===== src/rtl/call_frame_ctrl_if.sv =====
// Bundle between the execute stage, call_frame_ctrl and SuperStack.
// The slave modport is the controller; master is the surrounding pipeline.
interface call_frame_ctrl_if #(
  parameter int unsigned WIDTH  = 8,
  parameter int unsigned DEPTH  = 3,
  parameter int unsigned FRAMES = 4
);
  localparam int unsigned FDW = $clog2(FRAMES) + 1;

  logic [2:0]       in_op;
  logic [WIDTH-1:0] in_data;
  logic             in_ready;
  logic [1:0]       cmd;
  logic             cmd_valid;
  logic             cmd_ready;
  logic [DEPTH:0]   nargs;
  logic             nresults;
  logic             done;
  logic             error;
  logic [1:0]       err_code;
  logic [FDW-1:0]   frame_depth;
  logic [2:0]       stk_op;
  logic [WIDTH-1:0] stk_data;
  logic [DEPTH:0]   stk_limit;
  logic [DEPTH:0]   stk_index;
  logic [WIDTH-1:0] stk_tos;
  logic [2:0]       stk_status;

  modport master (
    output in_op, in_data, cmd, cmd_valid, nargs, nresults,
           stk_index, stk_tos, stk_status,
    input  in_ready, cmd_ready, done, error, err_code, frame_depth,
           stk_op, stk_data, stk_limit
  );

  modport slave (
    input  in_op, in_data, cmd, cmd_valid, nargs, nresults,
           stk_index, stk_tos, stk_status,
    output in_ready, cmd_ready, done, error, err_code, frame_depth,
           stk_op, stk_data, stk_limit
  );
endinterface


===== src/rtl/call_frame_ctrl.sv =====
// Call-frame controller in front of SuperStack: fences callee arguments on CALL,
// unwinds the frame and re-pushes the result on RETURN.
module call_frame_ctrl #(
  parameter int unsigned WIDTH  = 8,
  parameter int unsigned DEPTH  = 3,
  parameter int unsigned FRAMES = 4
) (
  input logic              clk,
  input logic              reset,
  call_frame_ctrl_if.slave bus
);
  localparam int unsigned FB  = $clog2(FRAMES);
  localparam int unsigned FDW = FB + 1;

  localparam logic [2:0] OP_NONE            = 3'd0;
  localparam logic [2:0] OP_PUSH            = 3'd1;
  localparam logic [2:0] OP_UNDERFLOW_RESET = 3'd4;

  localparam logic [1:0] CMD_CALL = 2'd1;
  localparam logic [1:0] CMD_RET  = 2'd2;

  localparam logic [1:0] ERR_FRAME_OVF   = 2'd1;
  localparam logic [1:0] ERR_FRAME_UNDER = 2'd2;
  localparam logic [1:0] ERR_ARG_UNDER   = 2'd3;

  typedef enum logic [1:0] {
    S_IDLE,
    S_RET_DROP,
    S_RET_RESTORE,
    S_RET_PUSH
  } state_e;

  state_e           state_q, state_d;
  logic [DEPTH:0]   limit_q, limit_d;
  logic [FDW-1:0]   depth_q, depth_d;
  logic [DEPTH:0]   lifo_q [FRAMES];
  logic [DEPTH:0]   lifo_d [FRAMES];
  logic [WIDTH-1:0] result_q, result_d;
  logic             nres_q, nres_d;
  logic             done_q, done_d;
  logic             error_q, error_d;
  logic [1:0]       err_code_q, err_code_d;

  logic             cmd_accept;
  logic [DEPTH:0]   avail;
  logic [FB-1:0]    push_idx;
  logic [FB-1:0]    pop_idx;
  logic             err_hit;
  logic [1:0]       err_val;

  assign cmd_accept = bus.cmd_valid && (bus.cmd == CMD_CALL || bus.cmd == CMD_RET);
  assign avail      = bus.stk_index - limit_q;
  assign push_idx   = depth_q[FB-1:0];
  assign pop_idx    = FB'(depth_q - FDW'(1));

  always_ff @(posedge clk) begin
    if (!reset) begin
      state_q    <= S_IDLE;
      limit_q    <= '0;
      depth_q    <= '0;
      result_q   <= '0;
      nres_q     <= 1'b0;
      done_q     <= 1'b0;
      error_q    <= 1'b0;
      err_code_q <= '0;
      for (int unsigned i = 0; i < FRAMES; i++) lifo_q[i] <= '0;
    end else begin
      state_q    <= state_d;
      limit_q    <= limit_d;
      depth_q    <= depth_d;
      result_q   <= result_d;
      nres_q     <= nres_d;
      done_q     <= done_d;
      error_q    <= error_d;
      err_code_q <= err_code_d;
      lifo_q     <= lifo_d;
    end
  end

  always_comb begin
    state_d    = state_q;
    limit_d    = limit_q;
    depth_d    = depth_q;
    lifo_d     = lifo_q;
    result_d   = result_q;
    nres_d     = nres_q;
    done_d     = 1'b0;
    error_d    = error_q;
    err_code_d = err_code_q;
    err_hit    = 1'b0;
    err_val    = '0;

    unique case (state_q)
      S_IDLE: begin
        if (bus.cmd_valid && bus.cmd == CMD_CALL) begin
          if (depth_q == FDW'(FRAMES)) begin
            err_hit = 1'b1;
            err_val = ERR_FRAME_OVF;
          end else if (bus.nargs > avail) begin
            err_hit = 1'b1;
            err_val = ERR_ARG_UNDER;
          end else begin
            lifo_d[push_idx] = limit_q;
            limit_d          = bus.stk_index - bus.nargs;
            depth_d          = depth_q + FDW'(1);
            done_d           = 1'b1;
          end
        end else if (bus.cmd_valid && bus.cmd == CMD_RET) begin
          if (depth_q == '0) begin
            err_hit = 1'b1;
            err_val = ERR_FRAME_UNDER;
          end else if (bus.nresults && bus.stk_index == limit_q) begin
            err_hit = 1'b1;
            err_val = ERR_ARG_UNDER;
          end else begin
            // TOS is current here because SuperStack is idle during IDLE accepts.
            result_d = bus.stk_tos;
            nres_d   = bus.nresults;
            state_d  = S_RET_DROP;
          end
        end
      end
      S_RET_DROP: state_d = S_RET_RESTORE;
      S_RET_RESTORE: begin
        limit_d = lifo_q[pop_idx];
        depth_d = depth_q - FDW'(1);
        if (nres_q) begin
          state_d = S_RET_PUSH;
        end else begin
          state_d = S_IDLE;
          done_d  = 1'b1;
        end
      end
      S_RET_PUSH: begin
        state_d = S_IDLE;
        done_d  = 1'b1;
      end
      default: state_d = S_IDLE;
    endcase

    if (err_hit) begin
      error_d = 1'b1;
      if (!error_q) err_code_d = err_val;
    end
  end

  always_comb begin
    bus.cmd_ready = 1'b0;
    bus.stk_op    = OP_NONE;
    bus.stk_data  = bus.in_data;
    unique case (state_q)
      S_IDLE: begin
        bus.cmd_ready = 1'b1;
        bus.stk_op    = cmd_accept ? OP_NONE : bus.in_op;
      end
      S_RET_DROP:    bus.stk_op = OP_UNDERFLOW_RESET;
      S_RET_RESTORE: bus.stk_op = OP_NONE;
      S_RET_PUSH: begin
        bus.stk_op   = OP_PUSH;
        bus.stk_data = result_q;
      end
      default: bus.stk_op = OP_NONE;
    endcase
  end

  assign bus.in_ready    = bus.cmd_ready;
  assign bus.stk_limit   = limit_q;
  assign bus.frame_depth = depth_q;
  assign bus.done        = done_q;
  assign bus.error       = error_q;
  assign bus.err_code    = err_code_q;
endmodule


===== src/flat_wrapper.sv =====
// flat-port wrapper written by rule: the top's interface ports become plain ports
module call_frame_ctrl_flat 
#(
  parameter int unsigned WIDTH  = 8,
  parameter int unsigned DEPTH  = 3,
  parameter int unsigned FRAMES = 4
)
  (clk, reset, bus_in_op, bus_in_data, bus_cmd, bus_cmd_valid, bus_nargs, bus_nresults, bus_stk_index, bus_stk_tos, bus_stk_status, bus_in_ready, bus_cmd_ready, bus_done, bus_error, bus_err_code, bus_frame_depth, bus_stk_op, bus_stk_data, bus_stk_limit);
  call_frame_ctrl_if #(.WIDTH(WIDTH), .DEPTH(DEPTH), .FRAMES(FRAMES)) bus_i ();
  input logic clk;
  input logic reset;
  input wire logic [$bits(bus_i.in_op)-1:0] bus_in_op;
  input wire logic [$bits(bus_i.in_data)-1:0] bus_in_data;
  input wire logic [$bits(bus_i.cmd)-1:0] bus_cmd;
  input wire logic [$bits(bus_i.cmd_valid)-1:0] bus_cmd_valid;
  input wire logic [$bits(bus_i.nargs)-1:0] bus_nargs;
  input wire logic [$bits(bus_i.nresults)-1:0] bus_nresults;
  input wire logic [$bits(bus_i.stk_index)-1:0] bus_stk_index;
  input wire logic [$bits(bus_i.stk_tos)-1:0] bus_stk_tos;
  input wire logic [$bits(bus_i.stk_status)-1:0] bus_stk_status;
  output wire logic [$bits(bus_i.in_ready)-1:0] bus_in_ready;
  output wire logic [$bits(bus_i.cmd_ready)-1:0] bus_cmd_ready;
  output wire logic [$bits(bus_i.done)-1:0] bus_done;
  output wire logic [$bits(bus_i.error)-1:0] bus_error;
  output wire logic [$bits(bus_i.err_code)-1:0] bus_err_code;
  output wire logic [$bits(bus_i.frame_depth)-1:0] bus_frame_depth;
  output wire logic [$bits(bus_i.stk_op)-1:0] bus_stk_op;
  output wire logic [$bits(bus_i.stk_data)-1:0] bus_stk_data;
  output wire logic [$bits(bus_i.stk_limit)-1:0] bus_stk_limit;
  assign bus_i.in_op = bus_in_op;
  assign bus_i.in_data = bus_in_data;
  assign bus_i.cmd = bus_cmd;
  assign bus_i.cmd_valid = bus_cmd_valid;
  assign bus_i.nargs = bus_nargs;
  assign bus_i.nresults = bus_nresults;
  assign bus_i.stk_index = bus_stk_index;
  assign bus_i.stk_tos = bus_stk_tos;
  assign bus_i.stk_status = bus_stk_status;
  assign bus_in_ready = bus_i.in_ready;
  assign bus_cmd_ready = bus_i.cmd_ready;
  assign bus_done = bus_i.done;
  assign bus_error = bus_i.error;
  assign bus_err_code = bus_i.err_code;
  assign bus_frame_depth = bus_i.frame_depth;
  assign bus_stk_op = bus_i.stk_op;
  assign bus_stk_data = bus_i.stk_data;
  assign bus_stk_limit = bus_i.stk_limit;
  call_frame_ctrl #(.WIDTH(WIDTH), .DEPTH(DEPTH), .FRAMES(FRAMES)) u_core (.clk(clk), .reset(reset), .bus(bus_i));
endmodule

===== config.mk =====
export PLATFORM = asap7
export DESIGN_NAME = call_frame_ctrl_flat
export DESIGN_NICKNAME = d
export VERILOG_FILES = /design/src/rtl/call_frame_ctrl_if.sv /design/src/rtl/call_frame_ctrl.sv /design/src/flat_wrapper.sv
export SDC_FILE = /design/constraint.sdc
export NUM_CORES = 1
export LEC_CHECK = 0
export BUFFER_PORTS_ARGS = -buffer_cell BUFx2_ASAP7_75t_R
export CAP_MARGIN = 20
export CORE_UTILIZATION = 48
export CORNER = TC
export CTS_BUF_LIST = BUFx4_ASAP7_75t_R
export DETAILED_ROUTE_END_ITERATION = 10
export GPL_ROUTABILITY_DRIVEN = 0
export PLACE_DENSITY_LB_ADDON = 0.3
export SYNTH_ARGS = -nofsm -noshare
export SYNTH_HDL_FRONTEND = slang
export SYNTH_SLANG_ARGS = --single-unit

===== constraint.sdc =====
# times in ps, capacitances in fF
create_clock -name clk -period 390 [get_ports clk]
set_input_delay 0 -clock clk [delete_from_list [all_inputs] [get_ports clk]]
set_output_delay 0 -clock clk [all_outputs]
set_load 5 [all_outputs]

==> results of run 1 <==
-- worst max path at each step --
stage                                  startpoint                 to  slack (ps)  depth (start not counted)
after floorplan           u_core.bus.stk_limit[0]   u_core.lifo_q[0]          -5                          8
after detailed placement  u_core.bus.stk_limit[1]  u_core.lifo_q[13]          16                         10
after global placement    u_core.bus.stk_limit[1]  u_core.lifo_q[13]          21                         10
after global routing      u_core.bus.stk_limit[1]  u_core.lifo_q[13]         0.3                         10
final                     u_core.bus.stk_limit[1]  u_core.lifo_q[13]          13                         10
after CTS                 u_core.bus.stk_limit[1]   u_core.lifo_q[1]          12                         10
-- cell families (layout without fill, tap and decap cells) --
logic type	Yosys count	count (layout)	share of synthesized area, %
simple gates	105	105	26.4
fa+ha+maj	5	5	2.43
buf+inv	54	125	8.97
compound gates	81	81	24.3
flops	38	38	30.7
xor+xnor	16	16	7.15
-- layout make-up --
| cell class | instances | area, µm² | share of cell area, % |
|---|---|---|---|
| multi-input combinational | 207 | 21.8 | 50.6 |
| sequential | 38 | 11.1 | 25.7 |
| timing repair buffer | 84 | 6.27 | 14.5 |
| tap | 62 | 1.81 | 4.19 |
| inverter | 33 | 1.44 | 3.35 |
| clock buffer | 5 | 0.510 | 1.18 |
| clock inverter | 3 | 0.204 | 0.473 |
-- state kept, by name (all words and copies together) (netlist names) --
| signal | flops |
|---|---|
| u_core.lifo_q | 16 |
| u_core.result_q | 8 |
| u_core.bus.stk_limit | 4 |
| u_core.bus.frame_depth | 3 |
| u_core.bus.err_code | 2 |
| u_core.state_q | 2 |
| u_core.bus.done | 1 |
| u_core.bus.error | 1 |
| u_core.nres_q | 1 |
-- cell usage in the layout, fill, tap and decap left out, types with 2 or more instances in the layout --
cell type	synthesis	layout
AND4x2	2	2
AND3x1	13	13
FAx1	3	3
AOI211x1	2	2
XNOR2x2	7	7
DFFHQNx1	38	37
OR3x1	6	6
INVx1	33	33
AO21x1	32	32
NAND2x1	42	41
OA21x2	7	7
BUFx2	16	74
AND2x2	15	15
MAJx2	2	2
NOR2x1	11	11
NOR3x1	2	2
AND4x1	9	9
OA211x2	33	33
BUFx4	1	5
INVx3	0	2
BUFx3	1	10
XOR2x2	8	8
OR2x2	4	4
-- critical path: stages (launching register included) --
cell	delay, ps
DFFHQNx2	78
FAx1	59
AO21x1	31
OA22x2	26
MAJx2	25
MAJx2	30
BUFx3	27
AOI211x1	17
BUFx3	28
NAND2x1	10
OA211x2	36
-- power by group through the flow --
stage | clock, mW | combinational [mW] | sequential [mW]
detailed placement | 0 | 0.0705 | 0.129
floorplan | 0 | 0.0562 | 0.127
finish | 0.0672 | 0.0736 | 0.124
CTS | 0.0679 | 0.0737 | 0.124
global placement | 0 | 0.0699 | 0.129
global route | 0.0720 | 0.0770 | 0.124
-- metal layers --
layer	up-vias	part of all wire, %
M1	1146	-
M2	1516	38
M3	134	49
M4	37	8.7
M5	0	4.7
M6	0	0
M7	-	0
-- what timing repair did --
item,CTS,global route
setup endpoints to repair,0,6
gates resized for setup,0,1
endpoints found under the hold margin,9,0
hold buffers,18,0
==> out/qor.yml, run 1 <==
status: "completed"
p_int_uw: 183
dp_slack_ps: 16.1
syn_area_um2: 36.1
finalClockSkew_ps: 3.18
grt_setup_unrepaired: "no"
grt_max_degree: 48
core_um2: 72.3
fin_util_pct: 59.7
dp_cells: 406
total_power_uw: 265
path_class: "flop to flop"
wl_m2_um: 264
ios: 60
fp-row-count: 31
ys_ff_latch: 38
grt_pass1_vias: 2818
p_sw_share_pct: 30.7
n_antenna_cell: 0
via_per_inst: 6.56
htree_levels: 2
hold_depth: 4
worstPathRequired_ps: 442
ir_drop_v: 0.00201
clockPowerShare_pct: 25.4
track_usage_pct: 8.06
r2r_cells: 10
fmax_mhz: 2660
antenna_left: 0
critPathLaunchType: "flop"
placed_cell_area_um2: 41.1
grt_use_m2_pct: 16.9
drtIter0Drc: 57
holdWs_ps: 6.98
synth_nets: 338
slew_violations: 0
avgRoutedWirePerCell_um: 1.62
portBuffers: 56
pwr_density_cell_mw_per_mm2: 6130
synth_common_cells: "NAND2x1 (42), DFFHQNx1 (38), INVx1 (33), OA211x2 (33), AO21x1 (32)"
setup_viol: 0
dieArea_um2: 114
top_usage_layer: "M3"
r2r_end: "u_core.lifo_q[13]"
grt.overflow.total: 0
start_util_pct: 49.9
fin_crit_ps: 377
yosysWarnings: 1
synthFlopType: "DFFHQNx1"
hold_viol: 0
routed_wl_um: 701
nNetsFinal: 408
clock_latency_ps: 57
syn_inst: 299
arrival_ps: 429
synth.area.top_cells: "DFFHQNx1 (31%), OA211x2 (11%), NAND2x1 (10%)"
holdPathEnd: "u_core.result_q[6]"
die_h_um: 10.7
stdcell_area_um2: 43.1
die_w_um: 10.7
cts_num_sinks: 38
syn_avg_cell_area_um2: 0.121
hpwlAfterDp_um: 519
layout.cells.non_filler: 432
path_max_fanout: 8
synthArstFlopShare_pct: 0
maxCapViolCount: 0
fin_tns_setup_ps: 0
finalCritPeriodShare_pct: 96.6
cts_setup_buffers: 0
regToRegStartpoint: "u_core.bus.stk_limit[1]"
cp-end-kind: "flop"
dr.pass1.iters: 4
comb_power_share_pct: 27.8
synth-seq-area-share_pct: 30.7
p_sw_uw: 81.3
cts_buffer_depth: 2
clkTransAtPathRegs_ps: 24
m4RoutedLength_um: 61
cts_root_buf: "BUFx4"
fill_cells: 407
synthToLayoutAreaGrowth_pct: 19.6
layout_setup_ws_ps: 13.4
ff2ff_setup_slack_ps: 13
vias: 2833
seq_power_share_pct: 46.8
ys_types: 32
worstHoldPathType: "primary input to flop"
wl_m3_um: 343
numCtsBuffers: 5
drc: 0
grt_use_m3_pct: 17.0
grt_pass1_wl_um: 1190
grtUsagem4_pct: 2.49
cts_tree: "built"
drive_gt1_share_pct: 47.3
min_from: "bus_stk_tos[6]"
synth_area_leader_cell: "DFFHQNx1"
tightest_slew_ps: 155
p_leak_nw: 40.5
synth.most_common_cell: "NAND2x1"
yosysTopAreaCellShare_pct: 30.7
relSlewSlack_pct: 51.7
No activity file was read; power rests on OpenSTA's default activity.
==> inputs of run 2 (changes only) <==
--- a/config.mk
+++ b/config.mk
@@ -5,11 +5,11 @@
 export SDC_FILE = /design/constraint.sdc
 export NUM_CORES = 1
 export LEC_CHECK = 0
+export ABC_AREA = 1
 export BUFFER_PORTS_ARGS = -buffer_cell BUFx2_ASAP7_75t_R
 export CAP_MARGIN = 20
 export CORE_UTILIZATION = 48
 export CORNER = TC
-export CTS_BUF_LIST = BUFx4_ASAP7_75t_R
 export DETAILED_ROUTE_END_ITERATION = 10
 export GPL_ROUTABILITY_DRIVEN = 0
 export PLACE_DENSITY_LB_ADDON = 0.3
==> run 2 against run 1 <==
Net effect: the flow now finishes with violations (setup timing); cell count grew 5.3%; sequential power shrank 3%; critical path depth grew 3; critical endpoint is now u_core.bus.frame_depth[2]; synthesized cell count grew 5.4%.
==> out/qor.yml, run 2 <==
p_leak_nw: 42.8  # was 40.5 nW
track_usage_pct: 8.02  # was 8.06%
synthFlopType: "DFFHQNx1"  # unchanged
syn_area_um2: 37.9  # was 36.1 µm²
dr.pass1.iters: 3  # was 4
status: "finished with violations"  # was completed
cts_buffer_depth: 2  # unchanged
regToRegStartpoint: "u_core.bus.stk_limit[0]"  # was u_core.bus.stk_limit[1]
synthToLayoutAreaGrowth_pct: 21.3  # was 19.6%
hold_viol: 0  # unchanged
synthArstFlopShare_pct: 0  # unchanged
slowest_stage: "DFFHQNx1"  # was DFFHQNx2
drtIter0Drc: 58  # was 57
avgRoutedWirePerCell_um: 1.67  # was 1.62 µm
placed_cell_area_um2: 43.5  # was 41.1 µm²
ys_ff_latch: 38  # unchanged
grt_max_degree: 21  # was 48
ff2ff_setup_slack_ps: -17  # was 13 ps
path_max_fanout: 4  # was 8
critPathLaunchType: "flop"  # unchanged
slew_violations: 0  # unchanged
min_from: "bus_nargs[1]"  # was bus_stk_tos[6]
synth.most_common_cell: "INVx1"  # was NAND2x1
yosysTopAreaCellShare_pct: 29.3  # was 30.7%
holdPathEnd: "u_core.bus.stk_limit[1]"  # was u_core.result_q[6]
tightest_slew_ps: 102  # was 155 ps
antenna_left: 0  # unchanged
htree_levels: 2  # unchanged
fp-row-count: 32  # was 31
start_util_pct: 49.8  # was 49.9%
layout_setup_ws_ps: -16.7  # was 13.4 ps
total_power_uw: 301  # was 265 µW
worstPathRequired_ps: 431  # was 442 ps
die_w_um: 10.9  # was 10.7 µm
ir_drop_v: 0.00221  # was 0.00201 V
drive_gt1_share_pct: 36.3  # was 47.3%
fmax_mhz: 2460  # was 2660 MHz
clkTransAtPathRegs_ps: 41  # was 24 ps
synth.area.top_cells: "DFFHQNx1 (29%), AOI21x1 (9.6%), AO21x1 (8.1%)"  # was DFFHQNx1 (31%), OA211x2 (11%), NAND2x1 (10%)
syn_inst: 315  # was 299
maxCapViolCount: 0  # unchanged
largest_reg_flops: 16  # unchanged
finalCritPeriodShare_pct: 104  # was 96.6%
syn_avg_cell_area_um2: 0.120  # was 0.121 µm²
r2r_cells: 13  # was 10
clock_latency_ps: 57  # about the same
ys_types: 32  # unchanged
grt_setup_unrepaired: "yes"  # was no
cts_root_buf: "BUFx2"  # was BUFx4
vias: 2879  # was 2833
arrival_ps: 447  # was 429 ps
via_per_inst: 6.33  # was 6.56
stdcell_area_um2: 45.9  # was 43.1 µm²
holdWs_ps: 1.77  # was 6.98 ps
drc: 0  # unchanged
cts_tree: "built"  # unchanged
worstHoldPathType: "primary input to flop"  # unchanged
pwr_density_cell_mw_per_mm2: 6560  # was 6130 mW/mm²
cts_num_sinks: 38  # unchanged
r2r_end: "u_core.bus.frame_depth[2]"  # was u_core.lifo_q[13]
fin_tns_setup_ps: -280  # was 0 ps
core_um2: 76.0  # was 72.3 µm²
die_h_um: 10.9  # was 10.7 µm
crit_chain: "NOR2x1 -> INVx2 -> FAx1 -> XOR2x2 -> OAI21x1 -> AND2x2 -> AO21x1 -> AOI21x1 -> NAND2x2 -> NAND3x1 -> BUFx3 -> NAND3x1 -> AOI21x1"  # was FAx1 -> AO21x1 -> OA22x2 -> MAJx2 -> MAJx2 -> BUFx3 -> AOI211x1 -> BUFx3 -> NAND2x1 -> OA211x2
setup_viol: 23  # was 0
nNetsFinal: 429  # was 408
layout_common_cells: "BUFx2 (74), INVx1 (46), DFFHQNx1 (38)"  # was BUFx2 (74), NAND2x1 (41), DFFHQNx1 (37)
cp-end-kind: "flop"  # unchanged
portBuffers: 56  # unchanged
cpPeakStageDelay_ps: 65  # was 78 ps
finalClockSkew_ps: 7.48  # was 3.18 ps
fin_crit_ps: 407  # was 377 ps
hpwlAfterDp_um: 577  # was 519 µm
crit_family: "simple AND/OR/NAND/NOR gates"  # was adder cells
yosysWarnings: 1  # unchanged
dieArea_um2: 118  # was 114 µm²
cp_num_buf_inv: 2  # unchanged
synth_common_cells: "INVx1 (47), DFFHQNx1 (38), AO21x1 (35)"  # was NAND2x1 (42), DFFHQNx1 (38), INVx1 (33), OA211x2 (33), AO21x1 (32)
ios: 60  # unchanged
mostFrequentLayoutCell: "BUFx2"  # unchanged
grt.overflow.total: 0  # unchanged
n_antenna_cell: 0  # unchanged
grt_pass1_wl_um: 1270  # was 1190 µm
numCtsBuffers: 5  # unchanged
grt_pass1_vias: 2759  # was 2818
failed_checks: "setup timing"
path_class: "flop to flop"  # unchanged
synth_nets: 354  # was 338
regMostFlops: "u_core.lifo_q"  # unchanged
fill_cells: 419  # was 407
critical_path_depth: 13  # was 10
routed_wl_um: 760  # was 701 µm
hold_depth: 5  # was 4
synth_area_leader_cell: "DFFHQNx1"  # unchanged
synth-seq-area-share_pct: 29.3  # was 30.7%
relSlewSlack_pct: 68.2  # was 51.7%
cts_repair_resize_count: 0  # unchanged
## run 2: changes by cell type in the layout (fill, tap and decap cells not counted), sizes merged, moves of 4 or more
cell,previous run,this run
OAI21,1,14
OAI22,0,4
OR2,4,0
AND4,11,0
AOI21,1,31
OR3,6,26
XNOR2,8,4
OA211,33,9
AND3,13,7
NAND2,42,11
NOR2,11,21
INV,36,53
NAND3,0,10
## run 2: metrics by stage
| step | cells | worst slack (ps) | utilization [%] |
|---|---|---|---|
| floorplan | 315 | -38.6 | - |
| global placement | 432 | 0.758 | 57.2 |
| detailed placement | 432 | -1.80 | 57.2 |
| CTS | 453 | -12.2 | 60.1 |
| global route | 455 | -30.7 | 60.4 |
| finish | 455 | -16.7 | 60.4 |
## run 2: logic make-up (layout without fill, tap and decap cells)
| group | Yosys count | count (layout) | synth area share (%) |
|---|---|---|---|
| buffers and inverters | 67 | 143 | 10.4 |
| DFF | 38 | 38 | 29.3 |
| and+or+nand+nor | 91 | 91 | 23.9 |
| adders and majority gates | 3 | 3 | 1.62 |
| xor gates and xnor gates | 13 | 13 | 5.62 |
| AOI/OAI and AO/OA | 103 | 103 | 29.2 |
## run 2: worst max-delay path by stage
| stage | slack, ps | startpoint | endpoint |
|---|---|---|---|
| 2_1_floorplan | -39 | u_core.bus.stk_limit[0] | u_core.lifo_q[0] |
| 3_3_place_gp | 0.8 | u_core.bus.stk_limit[0] | u_core.bus.stk_limit[1] |
| 3_5_place_dp | -2 | u_core.bus.stk_limit[0] | u_core.bus.frame_depth[2] |
| 4_1_cts | -12 | u_core.bus.stk_limit[0] | u_core.bus.frame_depth[2] |
| 5_1_grt | -31 | u_core.bus.stk_limit[0] | u_core.lifo_q[0] |
| 6_report | -17 | u_core.bus.stk_limit[0] | u_core.bus.frame_depth[2] |
## run 2: metal layers
metal	vias to the layer above	routed length (µm)	track usage [%]
M3	147	352	15.2
M2	1515	325	19.4
M5	0	26	2.29
M7	-	0	0
M4	30	56	2.17
M1	1187	-	-
M6	0	0	0
## run 2: final cells by class
class | count | area (µm²) | share of cell area (%)
multi-input cells | 210 | 22.8 | 49.7
flip-flops and latches | 38 | 11.1 | 24.1
repair buffers | 83 | 6.37 | 13.9
inverters | 52 | 2.45 | 5.34
well taps | 64 | 1.87 | 4.07
clock buffers | 7 | 1.24 | 2.70
clock inverters | 1 | 0.0729 | 0.159
## run 2: worst reg2reg max path: cells and delay by family, from the launching register on
| kind | cells | stage delay (ps) |
|---|---|---|
| buffers and inverters | 2 | 45 |
| XOR/XNOR | 1 | 45 |
| adder cells (fa/ha/maj) | 1 | 58 |
| AO/OA/AOI/OAI | 4 | 76 |
| AND/OR/NAND/NOR | 5 | 103 |
| flip-flops | 1 | 65 |
## run 2: what timing repair did
action	CTS	global route
endpoints found under the setup margin	23	26
hold buffers	13	0
setup buffers	0	2
endpoints found under the hold margin	14	0
pin swaps	0	4
## run 2: power by group
part           internal (mW)  switching, mW  leakage (nW)
sequential             0.117        0.00233          8.33
combinational         0.0310         0.0413          32.6
clock                 0.0648         0.0443          1.85
total                  0.213         0.0878          42.8
==> inputs of run 3 (changes only) <==
--- a/config.mk
+++ b/config.mk
@@ -13,6 +13,7 @@
 export DETAILED_ROUTE_END_ITERATION = 10
 export GPL_ROUTABILITY_DRIVEN = 0
 export PLACE_DENSITY_LB_ADDON = 0.3
+export REMOVE_ABC_BUFFERS = 1
 export SYNTH_ARGS = -nofsm -noshare
 export SYNTH_HDL_FRONTEND = slang
 export SYNTH_SLANG_ARGS = --single-unit
==> run 3 against run 2 <==
Net effect: the run still ends with setup timing unresolved; via count increased by 1.8%; clock skew down 1.1 ps; highest routed layer unchanged; clock power down 44%.
==> out/qor.yml, run 3 (synthesized netlist as in run 2, its figures left out) <==
drtIter0Drc: 55  # was 58
layout_common_cells: "BUFx2 (74), INVx1 (47), DFFHQNx1 (38)"  # was BUFx2 (74), INVx1 (46), DFFHQNx1 (38)
path_class: "flop to flop"  # unchanged
routed_wl_um: 752  # was 760 µm
numCtsBuffers: 5  # unchanged
worstHoldPathType: "primary input to flop"  # unchanged
cts_root_buf: "BUFx2"  # unchanged
arrival_ps: 446  # was 447 ps
clkTransAtPathRegs_ps: 39  # was 41 ps
largest_reg_flops: 16  # unchanged
track_usage_pct: 8.06  # was 8.02%
maxCapViolCount: 0  # unchanged
total_power_uw: 254  # was 301 µW
p_sw_uw: 84.7  # was 87.8 µW
finalCritPeriodShare_pct: 105  # was 104%
dieArea_um2: 118  # unchanged
ir_drop_v: 0.00154  # was 0.00221 V
cpPeakStageDelay_ps: 63  # was 65 ps
failed_checks: "setup timing"  # unchanged
synthToLayoutAreaGrowth_pct: 20.3  # was 21.3%
vias: 2931  # was 2879
htree_levels: 2  # unchanged
antenna_left: 0  # unchanged
hpwlAfterDp_um: 587  # was 577 µm
clockPowerShare_pct: 24.0  # was 36.2%
seq_power_share_pct: 47.1  # was 39.7%
slew_violations: 0  # unchanged
cts_num_sinks: 38  # unchanged
path_max_fanout: 17  # was 4
relSlewSlack_pct: 57.9  # was 68.2%
avgRoutedWirePerCell_um: 1.64  # was 1.67 µm
grt_setup_unrepaired: "yes"  # unchanged
dp_cells: 434  # was 432
cp-end-kind: "flop"  # unchanged
fmax_mhz: 2450  # was 2460 MHz
p_int_uw: 169  # was 213 µW
fin_crit_ps: 408  # was 407 ps
finalClockSkew_ps: 6.43  # was 7.48 ps
status: "finished with violations"  # unchanged
p_sw_share_pct: 33.4  # was 29.2%
grt_max_degree: 18  # was 21
holdWs_ps: 0.722  # was 1.77 ps
layout.cells.non_filler: 458  # was 455
hold_depth: 5  # unchanged
comb_power_share_pct: 29.0  # was 24.0%
n_antenna_cell: 0  # unchanged
ios: 60  # unchanged
clock_latency_ps: 56  # was 57 ps
critPathLaunchType: "flop"  # unchanged
die_h_um: 10.9  # unchanged
core_um2: 76.0  # unchanged
grt_pass1_wl_um: 1280  # was 1270 µm
die_w_um: 10.9  # unchanged
crit_chain: "NOR2x1 -> INVx1 -> FAx1 -> BUFx3 -> XOR2x2 -> OAI21x1 -> AND2x2 -> AO21x1 -> AOI21x1 -> NAND2x2 -> NAND2x2 -> INVx6 -> AO21x1 -> AOI21x1"  # was NOR2x1 -> INVx2 -> FAx1 -> XOR2x2 -> OAI21x1 -> AND2x2 -> AO21x1 -> AOI21x1 -> NAND2x2 -> NAND3x1 -> BUFx3 -> NAND3x1 -> AOI21x1
start_util_pct: 49.8  # unchanged
fill_cells: 439  # was 419
tightest_slew_ps: 135  # was 102 ps
slowest_stage: "DFFHQNx1"  # unchanged
grt.overflow.total: 0  # unchanged
worstPathRequired_ps: 428  # was 431 ps
grt_pass1_vias: 2893  # was 2759
mostFrequentLayoutCell: "BUFx2"  # unchanged
dr.pass1.iters: 5  # was 3
drive_gt1_share_pct: 36.5  # was 36.3%
layout_setup_ws_ps: -17.6  # was -16.7 ps
cts_repair_resize_count: 0  # unchanged
portBuffers: 56  # unchanged
pwr_density_cell_mw_per_mm2: 5580  # was 6560 mW/mm²
ff_latch_area_um2: 11.1  # unchanged
via_per_inst: 6.40  # was 6.33
regMostFlops: "u_core.lifo_q"  # unchanged
multi_input_area_um2: 22.8  # unchanged
hold_viol: 0  # unchanged
r2r_cells: 14  # was 13
nNetsFinal: 432  # was 429
cts_buffer_depth: 2  # unchanged
setup_viol: 25  # was 23
p_leak_nw: 42.1  # was 42.8 nW
fp-row-count: 32  # unchanged
cts_tree: "built"  # unchanged
drc: 0  # unchanged
[run 3: worst paths after layout]
check / start / end / slack [ps]
min reg2reg: u_core.bus.err_code[0] / u_core.bus.err_code[0] / 62
min: bus_nargs[1] / u_core.bus.stk_limit[1] / 0.7
max reg2reg: u_core.bus.stk_limit[0] / u_core.lifo_q[11] / -18
max: u_core.bus.stk_limit[0] / u_core.lifo_q[11] / -18
[run 3: cell type report]
type	instances	area share [%]
clock buffer	6	1.06
inverter	52	5.35
sequential	38	24.3
clock inverter	2	0.320
tap	64	4.10
multi-input combinational	210	50.1
timing repair buffer	86	14.7
[run 3: what timing repair did]
| action | CTS | global route |
|---|---|---|
| endpoints found under the setup margin | 26 | 26 |
| hold endpoints to repair | 14 | 0 |
| hold buffers | 13 | 0 |
| pin swaps | 3 | 5 |
| setup buffers | 2 | 1 |
[run 3: per-layer routing]
| metal | part of all wire, % | vias up | routed length, µm | track usage [%] |
|---|---|---|---|---|
| M7 | 0 | - | 0 | 0 |
| M6 | 0 | 0 | 0 | 0 |
| M5 | 3.5 | 0 | 26 | 2.19 |
| M4 | 8.5 | 35 | 64 | 2.57 |
| M3 | 48 | 152 | 363 | 16.0 |
| M2 | 39 | 1550 | 297 | 18.4 |
| M1 | - | 1194 | - | - |
[run 3: worst max-delay path, delay by kind of cell (launching register included)]
family / cells / cell delay [ps]
AOI/OAI and AO/OA: 5 / 101
buffers and inverters: 3 / 58
DFF: 1 / 63
xor gates and xnor gates: 1 / 34
adders and majority gates: 1 / 49
and+or+nand+nor: 4 / 81
[run 3: power by group through the flow]
stage               Sequential [mW]  Combinational (mW)  Clock [mW]
floorplan                     0.125              0.0494           0
global placement              0.125              0.0701           0
detailed placement            0.125              0.0706           0
CTS                           0.120              0.0737      0.0610
global route                  0.120              0.0767      0.0645
finish                        0.120              0.0735      0.0608
[run 3: per-stage QoR]
stage               utilization [%]  setup slack (ps)  instance area [µm²]  setup TNS [ps]
floorplan                         -             -61.7                 36.3           -1023
global placement               57.4             0.390                 43.7               0
detailed placement             57.4             -8.34                 43.7            -155
CTS                            59.7             -12.9                 45.4            -224
global route                   59.9             -34.1                 45.5            -739
finish                         59.9             -17.6                 45.5            -316
